===== config.mk =====
export PLATFORM = asap7
export DESIGN_NAME = line_pixel_assembler
export DESIGN_NICKNAME = d
export VERILOG_FILES = /design/src/rtl/line_pixel_assembler.sv
export SDC_FILE = /design/constraint.sdc
export NUM_CORES = 1
export LEC_CHECK = 0
export ABC_CLOCK_PERIOD_IN_PS = 470
export BUFFER_PORTS_ARGS = -buffer_cell BUFx2_ASAP7_75t_R
export CAP_MARGIN = 20
export CORE_ASPECT_RATIO = 2
export CORE_MARGIN = 1
export CORE_UTILIZATION = 45
export CORNER = TC
export DETAILED_ROUTE_END_ITERATION = 12
export PLACE_DENSITY = 0.78
export SLEW_MARGIN = 40
export SYNTH_ARGS = -nofsm -noshare
export SYNTH_HDL_FRONTEND = slang
export SYNTH_SLANG_ARGS = --single-unit
export TNS_END_PERCENT = 100

===== constraint.sdc =====
# times in ps, capacitances in fF
create_clock -name ram_clk_enable -period 470 [get_ports ram_clk_enable]
set_input_delay 94 -clock ram_clk_enable [delete_from_list [all_inputs] [get_ports ram_clk_enable]]
set_output_delay 94 -clock ram_clk_enable [all_outputs]
set_load 2 [all_outputs]

===== src/rtl/line_pixel_assembler.sv =====
// Pairs high/low bytes from the controller's line writes into RGB565 pixels
// and tracks in-order completion of each 64-pixel row.
module line_pixel_assembler #(
    parameter int unsigned ROW_WIDTH   = 5,
    parameter int unsigned PIXEL_WIDTH = 6,
    parameter int unsigned BYTE_WIDTH  = 8
) (
    input  logic                               ram_clk_enable,
    input  logic                               reset,
    input  logic [BYTE_WIDTH-1:0]              ram_data_out,
    input  logic [ROW_WIDTH+PIXEL_WIDTH:0]     ram_address,
    input  logic                               ram_write_enable,
    output logic [ROW_WIDTH+PIXEL_WIDTH-1:0]   pix_address,
    output logic [2*BYTE_WIDTH-1:0]            pix_data,
    output logic                               pix_write,
    output logic                               row_done_toggle,
    output logic [ROW_WIDTH-1:0]               row_done_row,
    output logic [(1<<ROW_WIDTH)-1:0]          row_valid,
    output logic                               pair_error
);

    localparam int unsigned NEXT_WIDTH = PIXEL_WIDTH + 1;
    localparam logic [PIXEL_WIDTH-1:0] LAST_PIXEL = PIXEL_WIDTH'((1 << PIXEL_WIDTH) - 1);

    typedef enum logic {
        IDLE,
        HAVE_HIGH
    } state_t;

    state_t                  state;
    logic [BYTE_WIDTH-1:0]   hi_byte;
    logic [ROW_WIDTH-1:0]    hold_row;
    logic [PIXEL_WIDTH-1:0]  hold_pixel;
    logic [ROW_WIDTH-1:0]    cur_row;
    logic [NEXT_WIDTH-1:0]   next_pixel;
    logic                    row_broken;

    logic [ROW_WIDTH-1:0]    row;
    logic [PIXEL_WIDTH-1:0]  pixel;
    logic                    byte_sel;
    logic                    pair_match;
    logic                    in_sequence;

    assign row         = ram_address[ROW_WIDTH+PIXEL_WIDTH:PIXEL_WIDTH+1];
    assign pixel       = ram_address[PIXEL_WIDTH:1];
    assign byte_sel    = ram_address[0];
    assign pair_match  = (row == hold_row) && (pixel == hold_pixel);
    assign in_sequence = (row == cur_row) && ({1'b0, pixel} == next_pixel) && !row_broken;

    always_ff @(posedge ram_clk_enable or posedge reset) begin
        if (reset) begin
            state           <= IDLE;
            hi_byte         <= '0;
            hold_row        <= '0;
            hold_pixel      <= '0;
            cur_row         <= '0;
            next_pixel      <= '0;
            row_broken      <= 1'b0;
            pix_address     <= '0;
            pix_data        <= '0;
            pix_write       <= 1'b0;
            row_done_toggle <= 1'b0;
            row_done_row    <= '0;
            row_valid       <= '0;
            pair_error      <= 1'b0;
        end else begin
            pix_write <= 1'b0;
            if (ram_write_enable) begin
                if (byte_sel) begin
                    // A high byte always (re)loads the holding register; a second one is a protocol error.
                    if (state == HAVE_HIGH) begin
                        pair_error <= 1'b1;
                    end
                    hi_byte    <= ram_data_out;
                    hold_row   <= row;
                    hold_pixel <= pixel;
                    state      <= HAVE_HIGH;
                    if (pixel == '0) begin
                        cur_row        <= row;
                        next_pixel     <= '0;
                        row_broken     <= 1'b0;
                        row_valid[row] <= 1'b0;
                    end
                end else if (state == IDLE) begin
                    pair_error <= 1'b1;
                end else if (pair_match) begin
                    pix_data    <= {hi_byte, ram_data_out};
                    pix_address <= {row, pixel};
                    pix_write   <= 1'b1;
                    state       <= IDLE;
                    if (in_sequence) begin
                        next_pixel <= next_pixel + NEXT_WIDTH'(1);
                        if (pixel == LAST_PIXEL) begin
                            row_valid[row]  <= 1'b1;
                            row_done_row    <= row;
                            row_done_toggle <= ~row_done_toggle;
                        end
                    end else begin
                        row_broken <= 1'b1;
                    end
                end else begin
                    pair_error <= 1'b1;
                    row_broken <= 1'b1;
                    state      <= IDLE;
                end
            end
        end
    end

endmodule


Word level (Yosys, flattened, before mapping) --
Index checks and enable logic that the tools add are counted.
Storage, ports and cells: register bits after elaboration 100, output and inout port bits 67, word-level logic and storage cells 76, input bits 23
Operators by class: bitwise gates (word level) 5, muxes and demuxes 27, magnitude comparators 2, add/sub/neg operators 1, reductions and logical operators 18, equality and inequality tests 9
Operators by type and width (number):
- 32-bit two-way mux | 6
- 7-bit two-way mux | 5
- 32-bit AND | 1
- 32-bit inverter | 1
- 32-bit OR | 1
- 1-bit two-way mux | 15
- 6-bit AND reduction | 2
- 5-bit == test | 2
- 4-bit AND reduction | 2
- 2-bit nonzero test | 4
- 7-bit by 1-bit adder with 7-bit output (second input constant) | 1
- 6-bit by 7-bit == test with 1-bit output | 1
- 6-bit == test | 1
- 6-bit == test (second input constant) | 1
- 6-bit logical NOT | 1
- 5-bit by 6-bit less-than comparator with 1-bit output (second input constant) | 1
- 3-bit != test (second input constant) | 2
- 3-bit AND reduction | 2
- 1-bit demux with 5-bit select | 1
- 5-bit by 1-bit greater-or-equal comparator with 1-bit output (second input constant) | 1
- 5-bit AND reduction | 1
- 1-bit logical AND | 4
- 2-bit by 1-bit != test with 1-bit output (second input constant) | 2
- 1-bit inverter | 2
- other kinds (2) | 2

Logic depth before layout (Yosys ltp) --
Gate-level depths: netlist of run 1.
word-level depth 10, gate-level depth with buffers 8, gate-level depth less buffers 6

Worst setup path before layout of run 1 --
Ideal clock, no wire load.
kind input-to-reg, from input port ram_address[6], to register row_valid[11], path buffers 2, slack 114.1 ps, data arrival time 337.1 ps, stages 8, required time 451.2 ps, setup time 18.8 ps, cell sequence BUFx3 > XOR2x1 > AND4x1 > AND5x2 > AO21x2 > BUFx6f > AND5x1 > OA21x2
On the way: longest elaborated chain between the ends 5, elaborated cells between the ends (all ways) 12, those cells by class 4 x eq/ne; 8 x reduce/logical
RTL lines:
- start, declared | RTL line 11 | input logic [ROW_WIDTH+PIXEL_WIDTH:0] ram_address,
- 6-bit by 7-bit == test with 1-bit output | RTL line 48 | assign in_sequence = (row == cur_row) && ({1'b0, pixel} == next_pixel) && !row_broken;
- 1-bit logical AND (2 in a row) | RTL line 48
- 2-bit nonzero test (no line)
- 6-bit AND reduction (no line) (*)
- end signal, assigned | RTL line 64 | row_valid <= '0;
- end signal, assigned by index | RTL line 82 | row_valid[row] <= 1'b0;
- end signal, assigned by index | RTL line 94 | row_valid[row] <= 1'b1;
- end, declared | RTL line 18 | output logic [(1<<ROW_WIDTH)-1:0] row_valid,
Mark *: on every way between the ends. The rest lies on a longest branch, timed or not. A chain may end at the register's enable or synchronous reset.

Final worst setup path of run 1 --
from register next_pixel[0], to register row_valid[15]
On the way: longest elaborated chain between the ends 5
RTL lines:
- start, declared | RTL line 35 | logic [NEXT_WIDTH-1:0] next_pixel;
- start signal, assigned | RTL line 92 | next_pixel <= next_pixel + NEXT_WIDTH'(1);
- 6-bit by 7-bit == test with 1-bit output | RTL line 48
- 1-bit logical AND (2 in a row) | RTL line 48
- 2-bit nonzero test (no line)
- 6-bit AND reduction (no line)
Every way passes these cells.

==> flow_metrics.env, run 1 <==
export IMPL_vias_per_cell=6.76
export IMPL_synth_comb_area_leader="simple AND/OR/NAND/NOR gates"
export IMPL_ys_top_cells_by_area="DFFASRHQNx1, OA21x2, INVx1, NAND2x1, XOR2x2"
export IMPL_grt_pass1_wl_microns=2780
export IMPL_die_w_microns=11.3
export IMPL_slew_headroom_pct=57.7
export IMPL_hold_violations=0
export IMPL_p_sw_share_pct=34.3
export IMPL_cts_max_level=3
export IMPL_yosys_warnings=1
export IMPL_clock_latency_ps=67
export IMPL_p_seq_share_pct=47.7
export IMPL_fin_skew_ps=5.14
export IMPL_rows=68
export IMPL_dieArea_sq_um=234
export IMPL_reg2reg_to="row_valid[15]"
export IMPL_netlist_area_sq_um=78.5
export IMPL_wl_per_cell_microns=2.10
export IMPL_crit_buf_inv=0
export IMPL_cp_arrival_ps=452
export IMPL_multi_input_area_sq_um=33.5
export IMPL_required_ps=522
export IMPL_fin_crit_sh_pct=85.1
export IMPL_die_h_microns=20.7
export IMPL_synthSimpleGateAreaFrac_pct=20.7
export IMPL_final_layout_size_suffix_gt1_share_pct=31.0
export IMPL_synth_compound_area_share_pct=17.4
export IMPL_drv_slew=0
export IMPL_cts_inserted_buffers=9
export IMPL_power_leakage_nw=68.7
export IMPL_synth_area_leader_cell="DFFASRHQNx1"
export IMPL_worst_setup_path_start_kind="flop"
export IMPL_core_area_sq_um=171
export IMPL_worst_r2r_setup_slack_ps=70
export IMPL_p_switching_w=0.000155
export IMPL_gp_congestion=0.569
export IMPL_grt_util_all_layers_pct=9.33
export IMPL_rsz0062_at_grt="false"
export IMPL_max_cap_violations=0
export IMPL_nets=737
export IMPL_post_cts_setup_buffers=0
export IMPL_cts_tree="built"
export IMPL_clock_sinks=100
export IMPL_wl_m4_microns=137
export IMPL_critPathCaptureType="flop"
export IMPL_critPathSlowestCell="DFFASRHQNx1"
export IMPL_setup_tns_ps=0
export IMPL_synth_adder_area_share_pct=0
export IMPL_syn2layout_area_growth_pct=18.7
export IMPL_fmax_ghz=2.50
export IMPL_yosysTopAreaCellShare_pct=48.3
export IMPL_synth_xor_area_share_pct=4.55
export IMPL_root_buffer="BUFx4"
export IMPL_synth_distinct_cells=35
export IMPL_powerDensity_nw_per_um2=4850
export IMPL_antenna_cells=0
export IMPL_via_count=5781
export IMPL_syn_inst=543
export IMPL_hold_depth=2
export IMPL_io_buffer_count=89
export IMPL_drt_initial_drc_count=115
export IMPL_dp_hpwl_microns=1360
export IMPL_drt_total_wl_microns=1790
export IMPL_critPathKind="flop to flop"
export IMPL_cp_top_family="simple AND/OR/NAND/NOR gates"
export IMPL_worstMarginPinSlew_ps=135
export IMPL_hold_path_class="primary input to flop"
export IMPL_post_cts_resized=0
export IMPL_dr_pass1_iters=4
export IMPL_peakVddDrop_mv=2.06
export IMPL_outcome="complete, no violations"
export IMPL_hold_end="pix_data[1]"
export IMPL_min_period_ps=400
export IMPL_syn_avg_cell_area_sq_um=0.145
export IMPL_fillers=898
export IMPL_yosys_register_bits=100
export IMPL_pwr_share_clk_pct=31.5
export IMPL_grt_ovfl_total=0
export IMPL_r2r_worst_path_cells=6
export IMPL_clock_path_buffers=2
export IMPL_start_util_pct=46.0
export IMPL_path_common_cell="AND5x1"
export IMPL_r2r_start="next_pixel[0]"
export IMPL_pwr_share_comb_pct=20.9
export IMPL_clk_pin_slew_ps=32
export IMPL_grt_max_degree=58
export IMPL_hold_buffers=0
export IMPL_intPower_w=0.000297
export IMPL_wl_m2_microns=515
export IMPL_antenna_left=0
export IMPL_grt_pass1_vias=5439
export IMPL_design_portCount=90
export IMPL_drc=0
export IMPL_wl_m3_microns=1060
export IMPL_cp_slowest_stage_delay_ps=85
export IMPL_crit_chain="XOR2x2, AND4x1, AND5x1, AO21x2, AND5x1, OA21x2"
export IMPL_hold_path_startpoint="ram_data_out[1]"
export IMPL_critical_path_max_fanout=31
export IMPL_ys_seq_area_share_pct=48.3
export IMPL_setup_violations_final=0
export IMPL_seqCellArea_sq_um=37.9
export IMPL_p_total_w=0.000452
==> cells by family after synthesis <==
logic type                Yosys count
and+or+nand+nor                   163
AOI/OAI and AO/OA                 130
buffers and inverters             127
DFF                               100
xor gates and xnor gates           22
other                               1
==> Yosys cell counts <==
cell / instances
AOI21x1: 22
DFFASRHQNx1: 100
OAI21x1: 2
XOR2x2: 17
AOI22x1: 1
OA211x2: 2
AND5x1: 18
AO221x1: 2
AO32x1: 1
OA22x2: 1
TIEHIx1: 1
XOR2x1: 3
AND2x2: 7
NAND2x1: 41
OAI22x1: 1
OR5x1: 23
BUFx6f: 3
INVx1: 86
NOR2x1: 6
XNOR2x2: 2
AND5x2: 1
OA21x2: 71
OR2x2: 1
AND4x1: 20
NOR3x1: 1
OR3x1: 13
AND3x1: 21
OR4x1: 10
BUFx2: 33
AO21x2: 1
BUFx3: 4
AO31x2: 1
BUFx4f: 1
NAND3x1: 1
AO21x1: 25
==> registers in the layout, summed over array words and instances, names as in the netlist <==
name,flops
row_done_toggle,1
pix_data,16
hi_byte,8
hold_row,5
pair_error,1
next_pixel,7
pix_address,11
hold_pixel,6
row_valid,32
row_broken,1
row_done_row,5
pix_write,1
cur_row,5
state,1
==> power by group through the flow <==
stage	clock (W)	sequential, W	combinational, W
final	0.000142	0.000215	0.0000942
after global routing	0.000151	0.000216	0.0000982
after CTS	0.000143	0.000215	0.0000929
after detailed placement	0	0.000222	0.0000924
after global placement	0	0.000221	0.0000914
after floorplan	0	0.000221	0.0000741
==> metal layers <==
layer / share of wire, % / GRT usage (%) / vias to the layer above
M1: - / - / 2105
M7: 0 / 0 / -
M2: 29 / 16.8 / 3194
M5: 4.4 / 3.07 / 0
M3: 59 / 22.6 / 410
M4: 7.6 / 2.09 / 72
M6: 0 / 0 / 0
==> worst max path at each step <==
stage,from,depth (start not counted),endpoint,slack (ps)
finish,next_pixel[0],6,row_valid[15],70
global route,next_pixel[0],6,row_valid[15],61
CTS,next_pixel[0],6,row_valid[15],76
detailed placement,ram_address[7],7,row_valid[7],38
global placement,ram_address[7],7,row_valid[15],42
floorplan,reset,1,cur_row[0],111
==> metrics by stage <==
stage               hold slack, ps  instances  utilization [%]  worst slack [ps]  instance area (sq um)
floorplan                     56.1        642                -               111                   82.8
global placement              57.8        837             53.4              42.3                   91.0
detailed placement            58.4        837             53.4              38.0                   91.0
CTS                           44.7        853             54.5              75.8                   92.9
global route                  41.5        855             54.7              61.4                   93.2
finish                        45.4        855             54.7              69.8                   93.2
==> cell usage in the layout, fill, tap and decap left out, types with 17 or more instances in the layout <==
master       instances
OR5x1               23
NAND2x1             41
BUFx2               90
XOR2x2              17
TIEHIx1            100
AO21x1              25
AND3x1              21
AOI21x1             22
DFFASRHQNx1        100
AND5x1              18
AND4x1              20
INVx1               85
OA21x2              71
==> area by class of cell <==
class / instances / share of cell area, %
Sequential cell: 100 / 40.7
Multi-Input combinational cell: 315 / 35.9
Timing Repair Buffer: 102 / 8.34
Tie cell: 100 / 4.69
Tap cell: 136 / 4.26
Inverter: 86 / 4.07
Clock buffer: 11 / 1.28
Clock inverter: 5 / 0.782
Power figures use the tool's default switching activity.
==> inputs of run 2 (changes only) <==
--- a/config.mk
+++ b/config.mk
@@ -5,6 +5,7 @@
 export SDC_FILE = /design/constraint.sdc
 export NUM_CORES = 1
 export LEC_CHECK = 0
+export ABC_AREA = 1
 export ABC_CLOCK_PERIOD_IN_PS = 470
 export BUFFER_PORTS_ARGS = -buffer_cell BUFx2_ASAP7_75t_R
 export CAP_MARGIN = 20
@@ -13,7 +14,7 @@
 export CORE_UTILIZATION = 45
 export CORNER = TC
 export DETAILED_ROUTE_END_ITERATION = 12
-export PLACE_DENSITY = 0.78
+export PLACE_DENSITY = 0.77
 export SLEW_MARGIN = 40
 export SYNTH_ARGS = -nofsm -noshare
 export SYNTH_HDL_FRONTEND = slang
==> run 2 against run 1 <==
Synthesized area grew 13%; critical path type unchanged; register-to-register slack gained 49 ps; total power grew 3.2%; flip-flop and latch count is the same; largest power group unchanged.
==> flow_metrics.env, run 2 <==
export IMPL_root_buffer="BUFx4"
export IMPL_start_util_pct=45.6
export IMPL_gr_usage_m3_pct=19.1
export IMPL_regMostFlops="row_valid"
export IMPL_cts_max_level=3
export IMPL_clock_path_buffers=2
export IMPL_hold_buffers=0
export IMPL_cp_slowest_stage_delay_ps=72
export IMPL_antenna_left=0
export IMPL_setup_tns_ps=0
export IMPL_final_layout_size_suffix_gt1_share_pct=25.1
export IMPL_wl_per_cell_microns=1.79
export IMPL_largest_register_ffs=32
export IMPL_critPathKind="flop to flop"
export IMPL_clk_pin_slew_ps=30
export IMPL_nets=826
export IMPL_ys_seq_area_share_pct=42.6
export IMPL_clock_latency_ps=67
export IMPL_final_cells=954
export IMPL_rsz0062_at_grt="false"
export IMPL_max_cap_violations=0
export IMPL_yosysMostFrequentCell="INVx1"
export IMPL_design_portCount=90
export IMPL_vias_per_cell=6.13
export IMPL_ys_flop_type="DFFASRHQNx1"
export IMPL_ys_top_cells_by_count="INVx1, DFFASRHQNx1, OAI21x1"
export IMPL_grt_util_all_layers_pct=8.30
export IMPL_power_leakage_nw=76.1
export IMPL_syn_avg_cell_area_sq_um=0.142
export IMPL_dieArea_sq_um=261
export IMPL_placed_cells=936
export IMPL_drc=0
export IMPL_critical_path_max_fanout=28
export IMPL_yosys_register_bits=100
export IMPL_grt_m2_usage_pct=16.5
export IMPL_min_period_ps=351
export IMPL_post_cts_setup_buffers=0
export IMPL_path_common_cell="XOR2x2"
export IMPL_required_ps=520
export IMPL_p_total_w=0.000466
export IMPL_post_cts_resized=0
export IMPL_drt_initial_drc_count=133
export IMPL_rows=73
export IMPL_fmax_ghz=2.85
export IMPL_cts_tree="built"
export IMPL_fillers=1041
export IMPL_core_area_sq_um=195
export IMPL_reg_top3="row_valid: 32 flops, pix_data: 16 flops, pix_address: 11 flops"
export IMPL_hold_path_class="primary input to async pin"
export IMPL_worst_r2r_setup_slack_ps=119
export IMPL_powerDensity_nw_per_um2=4490
export IMPL_dr_pass1_iters=3
export IMPL_ys_top_cells_by_area="DFFASRHQNx1, OAI21x1, OR3x1, NAND2x2, INVx1"
export IMPL_grtUsagem4_pct=2.12
export IMPL_setup_violations_final=0
export IMPL_crit_chain="XOR2x2, AND2x2, AND3x1, NAND3x2, NOR2x2, NAND2x2, XOR2x2"
export IMPL_grt_pass1_vias=5640
export IMPL_via_count=5845
export IMPL_grt_pass1_wl_microns=2800
export IMPL_synthArstFlopShare_pct=100
export IMPL_synth_distinct_cells=28
export IMPL_cp_arrival_ps=402
export IMPL_die_h_microns=21.9
export IMPL_synth_xor_area_share_pct=5.66
export IMPL_synth_adder_area_share_pct=0
export IMPL_synth_compound_area_share_pct=12.3
export IMPL_fin_crit_sh_pct=74.8
export IMPL_hold_violations=0
export IMPL_placed_cell_area_sq_um=101
export IMPL_fin_area_sq_um=104
export IMPL_final_common_cell="INVx1"
export IMPL_die_w_microns=11.9
export IMPL_syn2layout_area_growth_pct=16.7
export IMPL_grt_ovfl_total=0
export IMPL_synth_comb_area_leader="simple AND/OR/NAND/NOR gates"
export IMPL_slew_headroom_pct=60.8
export IMPL_fin_skew_ps=5.46
export IMPL_critPathSlowestCell="DFFASRHQNx1"
export IMPL_netlist_area_sq_um=88.9
export IMPL_critPathCaptureType="flop"
export IMPL_outcome="complete, no violations"
export IMPL_dp_hpwl_microns=1310
export IMPL_yosys_warnings=1
export IMPL_worstMarginPinSlew_ps=125
export IMPL_synthSimpleGateAreaFrac_pct=30.1
export IMPL_drv_slew=0
export IMPL_most_common_layout_cells="INVx1, DFFASRHQNx1, TIEHIx1"
export IMPL_yosysTopAreaCellShare_pct=42.6
export IMPL_syn_inst=627
export IMPL_worst_setup_path_start_kind="flop"
export IMPL_drt_total_wl_microns=1710
export IMPL_cts_inserted_buffers=9
export IMPL_io_buffer_count=89
export IMPL_peakVddDrop_mv=1.86
export IMPL_top_usage_layer="M3"
export IMPL_gp_congestion=0.553
export IMPL_antenna_cells=0
export IMPL_synth_area_leader_cell="DFFASRHQNx1"
export IMPL_grt_max_degree=59
export IMPL_clock_sinks=100
==> run 2: cell count changes after synthesis, moves of 14 or more <==
cell	delta
AND3x1	-17
AND4x1	-17
AND5x1	-18
AOI21x1	-20
INVx1	+16
NAND2x1	-14
NAND2x2	+35
NOR2x1	+42
OA21x2	-68
OAI21x1	+67
OR3x1	+55
OR4x1	+25
OR5x1	-23
==> run 2: final timing paths <==
kind,start,end,depth (start not counted)
hold reg to reg,pix_data[3],pix_data[3],1
min in group ram_clk_enable,ram_data_out[5],hi_byte[5],2
max in group asynchronous,reset,next_pixel[6],4
setup / recovery,hold_pixel[1],row_done_toggle,7
hold / removal,reset,row_valid[21],2
setup reg to reg,hold_pixel[1],row_done_toggle,7
==> run 2: cell type report <==
cell class,count,area (sq um),share of cell area [%]
clock buffers,12,1.27,1.22
clock inverters,4,0.394,0.380
inverters,105,4.68,4.51
multi-input cells,385,42.7,41.2
flip-flops and latches,100,37.9,36.6
well taps,146,4.26,4.11
tie cells,100,4.37,4.22
repair buffers,102,8.12,7.83
==> run 2: routing by layer <==
| metal | wire, microns | vias to the layer above |
|---|---|---|
| M6 | 0 | 0 |
| M1 | - | 2253 |
| M7 | 0 | - |
| M3 | 973 | 265 |
| M4 | 131 | 49 |
| M5 | 57 | 0 |
| M2 | 544 | 3278 |
==> run 2: kinds of logic (layout without fill, tap and decap cells) <==
| family | after synthesis | in the layout |
|---|---|---|
| buf+inv | 141 | 223 |
| xor+xnor | 31 | 31 |
| flops | 100 | 100 |
| compound gates | 101 | 101 |
| other cells | 1 | 100 |
| simple gates | 253 | 253 |
==> run 2: worst max-delay path: cells and delay by family (launching register included) <==
kind,cells,cell delay (ps)
flip-flops,1,72
XOR/XNOR,2,87
AND/OR/NAND/NOR,5,173
==> run 2: per-stage QoR <==
stage	hold WS [ps]	util, %	setup WS, ps
floorplan	53.5	-	111
global placement	55.8	52.1	63.6
detailed placement	56.8	52.1	61.6
CTS	41.7	53.0	118
global route	30.7	53.2	105
finish	32.0	53.2	119
==> run 2: where the power goes <==
group	internal, W	switching [W]	leakage (nW)
clock	0.0000527	0.0000873	2.00
sequential	0.000195	0.0000163	17.0
combinational	0.0000481	0.0000661	57.0
total	0.000296	0.000170	76.1
==> inputs of run 3 (changes only) <==
--- a/config.mk
+++ b/config.mk
@@ -6,7 +6,7 @@
 export NUM_CORES = 1
 export LEC_CHECK = 0
 export ABC_AREA = 1
-export ABC_CLOCK_PERIOD_IN_PS = 470
+export ABC_CLOCK_PERIOD_IN_PS = 370
 export BUFFER_PORTS_ARGS = -buffer_cell BUFx2_ASAP7_75t_R
 export CAP_MARGIN = 20
 export CORE_ASPECT_RATIO = 2
==> constraint.sdc (replaced) <==
# times in ps, capacitances in fF
create_clock -name ram_clk_enable -period 370 [get_ports ram_clk_enable]
set_input_delay 74 -clock ram_clk_enable [delete_from_list [all_inputs] [get_ports ram_clk_enable]]
set_output_delay 74 -clock ram_clk_enable [all_outputs]
set_load 2 [all_outputs]
==> run 3 against run 2 <==
Cell count rose by 1.0%; combinational power is 30% higher; register-to-register slack got worse by 76 ps; total power up 31%; critical path depth is 3 higher; first-iteration DRC count rose by 9.8%; sequential power rose by 26%; hold slack got worse by 17 ps; die area is the same; via count up 0.82%; worst setup slack lost 76 ps; largest power group unchanged.
==> flow_metrics.env, run 3 (synthesis gave the netlist of run 2 again) <==
export IMPL_worstSetupStartpoint="next_pixel[5]"
export IMPL_clk_pin_slew_ps=30
export IMPL_placed_cell_area_sq_um=103
export IMPL_outcome="complete, no violations"
export IMPL_min_period_ps=328
export IMPL_fin_area_sq_um=106
export IMPL_clock_sinks=100
export IMPL_fin_crit_sh_pct=88.5
export IMPL_cp_arrival_ps=378
export IMPL_fin_skew_ps=4.67
export IMPL_clock_path_buffers=2
export IMPL_setup_violations_final=0
export IMPL_most_common_layout_cells="INVx1, DFFASRHQNx1, TIEHIx1"
export IMPL_pre_cts_ws_ps=19.2
export IMPL_post_cts_setup_buffers=0
export IMPL_grt_pass1_vias=5821
export IMPL_p_switching_w=0.000215
export IMPL_root_buffer="BUFx4"
export IMPL_intPower_w=0.000395
export IMPL_cp_top_family="flip-flops"
export IMPL_critPathSlowestCell="DFFASRHQNx1"
export IMPL_powerDensity_nw_per_um2=5770
export IMPL_cts_tree="built"
export IMPL_critPathKind="flop to flop"
export IMPL_final_common_cell="INVx1"
export IMPL_pwr_share_comb_pct=24.2
export IMPL_design_portCount=90
export IMPL_crit_buf_inv=2
export IMPL_drt_total_wl_microns=1730
export IMPL_post_cts_resized=0
export IMPL_rsz0062_at_grt="false"
export IMPL_reg_top3="row_valid: 32 flops, pix_data: 16 flops, pix_address: 11 flops"
export IMPL_fin_ws_ps=42.5
export IMPL_power_leakage_nw=79.6
export IMPL_regMostFlops="row_valid"
export IMPL_hold_path_class="primary input to async pin"
export IMPL_grt_util_all_layers_pct=8.42
export IMPL_cts_inserted_buffers=9
export IMPL_cp_endpoint="row_valid[25]"
export IMPL_largest_register_ffs=32
export IMPL_seqCellArea_sq_um=37.9
export IMPL_drc=0
export IMPL_drv_slew=0
export IMPL_cp_slowest_stage_delay_ps=83
export IMPL_critPathCaptureType="flop"
export IMPL_dieArea_sq_um=261
export IMPL_max_cap_violations=0
export IMPL_p_seq_share_pct=44.0
export IMPL_via_count=5893
export IMPL_setup_tns_ps=0
export IMPL_whs_ps=14.9
export IMPL_grt_pass1_wl_microns=2840
export IMPL_start_util_pct=45.6
export IMPL_core_area_sq_um=195
export IMPL_reg2reg_to="row_valid[25]"
export IMPL_fmax_ghz=3.05
export IMPL_pwr_share_clk_pct=31.8
export IMPL_clock_latency_ps=67
export IMPL_antenna_cells=0
export IMPL_crit_chain="XNOR2x2, INVx1, NAND2x1, NOR2x1, NAND2x1, OAI21x1, NAND2x2, BUFx6f, OAI21x1, NAND2x2"
export IMPL_syn2layout_area_growth_pct=18.8
export IMPL_rows=73
export IMPL_die_w_microns=11.9
export IMPL_worst_setup_path_start_kind="flop"
export IMPL_cts_max_level=3
export IMPL_p_sw_share_pct=35.2
export IMPL_worstMarginPinSlew_ps=124
export IMPL_drt_initial_drc_count=146
export IMPL_fillers=1038
export IMPL_hold_violations=0
export IMPL_slew_headroom_pct=61.4
export IMPL_wl_per_cell_microns=1.79
export IMPL_nets=836
export IMPL_gp_congestion=0.546
export IMPL_required_ps=420
export IMPL_r2r_start="next_pixel[5]"
export IMPL_die_h_microns=21.9
export IMPL_multi_input_area_sq_um=42.7
export IMPL_hold_buffers=0
export IMPL_vias_per_cell=6.11
export IMPL_worst_r2r_setup_slack_ps=42
export IMPL_critical_path_max_fanout=32
export IMPL_grt_ovfl_total=0
export IMPL_r2r_worst_path_cells=10
export IMPL_dr_pass1_iters=5
export IMPL_dp_hpwl_microns=1310
export IMPL_worstSetupPathDepth=10
export IMPL_io_buffer_count=89
export IMPL_antenna_left=0
export IMPL_final_layout_size_suffix_gt1_share_pct=26.0
export IMPL_grt_max_degree=101
export IMPL_peakVddDrop_mv=2.21
run 3: cell types whose count changed in the layout (fill, tap and decap cells not counted):
cell and change:
BUFx8 +1, BUFx16f -1, INVx6 -1, BUFx3 +5, BUFx10 +1, INVx4 -1
BUFx24 +2, BUFx2 -1, CKINVDCx5p33 +1, BUFx6f +5, BUFx12 -1
run 3: layer usage:
layer	wire [microns]	vias up	global-route usage (%)
M7	0	-	0
M6	0	0	0
M5	55	0	2.56
M4	140	52	2.20
M3	997	299	19.3
M2	533	3270	16.5
M1	-	2272	-
run 3: through the flow:
step / cells / utilization, % / power [W]
2_1_floorplan: 726 / - / 0.000404
3_3_place_gp: 946 / 52.7 / 0.000419
3_5_place_dp: 946 / 52.7 / 0.000421
4_1_cts: 962 / 53.8 / 0.000610
5_1_grt: 964 / 54.2 / 0.000630
6_report: 964 / 54.2 / 0.000609
run 3: tightest hold or removal path, cell delays in order:
cell and delay [ps]:
BUFx2 17, INVx3 6, BUFx6f 18
run 3: cell type report:
type,count,area share (%)
multi-input combinational,385,40.4
sequential,100,35.9
timing repair buffer,112,9.10
inverter,105,4.43
tie,100,4.14
tap,146,4.03
clock buffer,13,1.49
clock inverter,3,0.483
run 3: worst min-delay path by stage:
stage	endpoint	slack [ps]	cells after the start
2_1_floorplan	pair_error	54	1
3_3_place_gp	pix_data[4]	56	1
6_report	row_valid[23]	15	3
4_1_cts	hi_byte[4]	21	2
5_1_grt	row_valid[20]	10	3
3_5_place_dp	pix_address[1]	57	1
run 3: power by group through the flow:
stage,Combinational (W),Clock (W),Sequential [W]
floorplan,0.000131,0,0.000273
global placement,0.000143,0,0.000276
detailed placement,0.000144,0,0.000276
CTS,0.000145,0.000197,0.000268
global route,0.000155,0.000206,0.000269
finish,0.000148,0.000194,0.000268
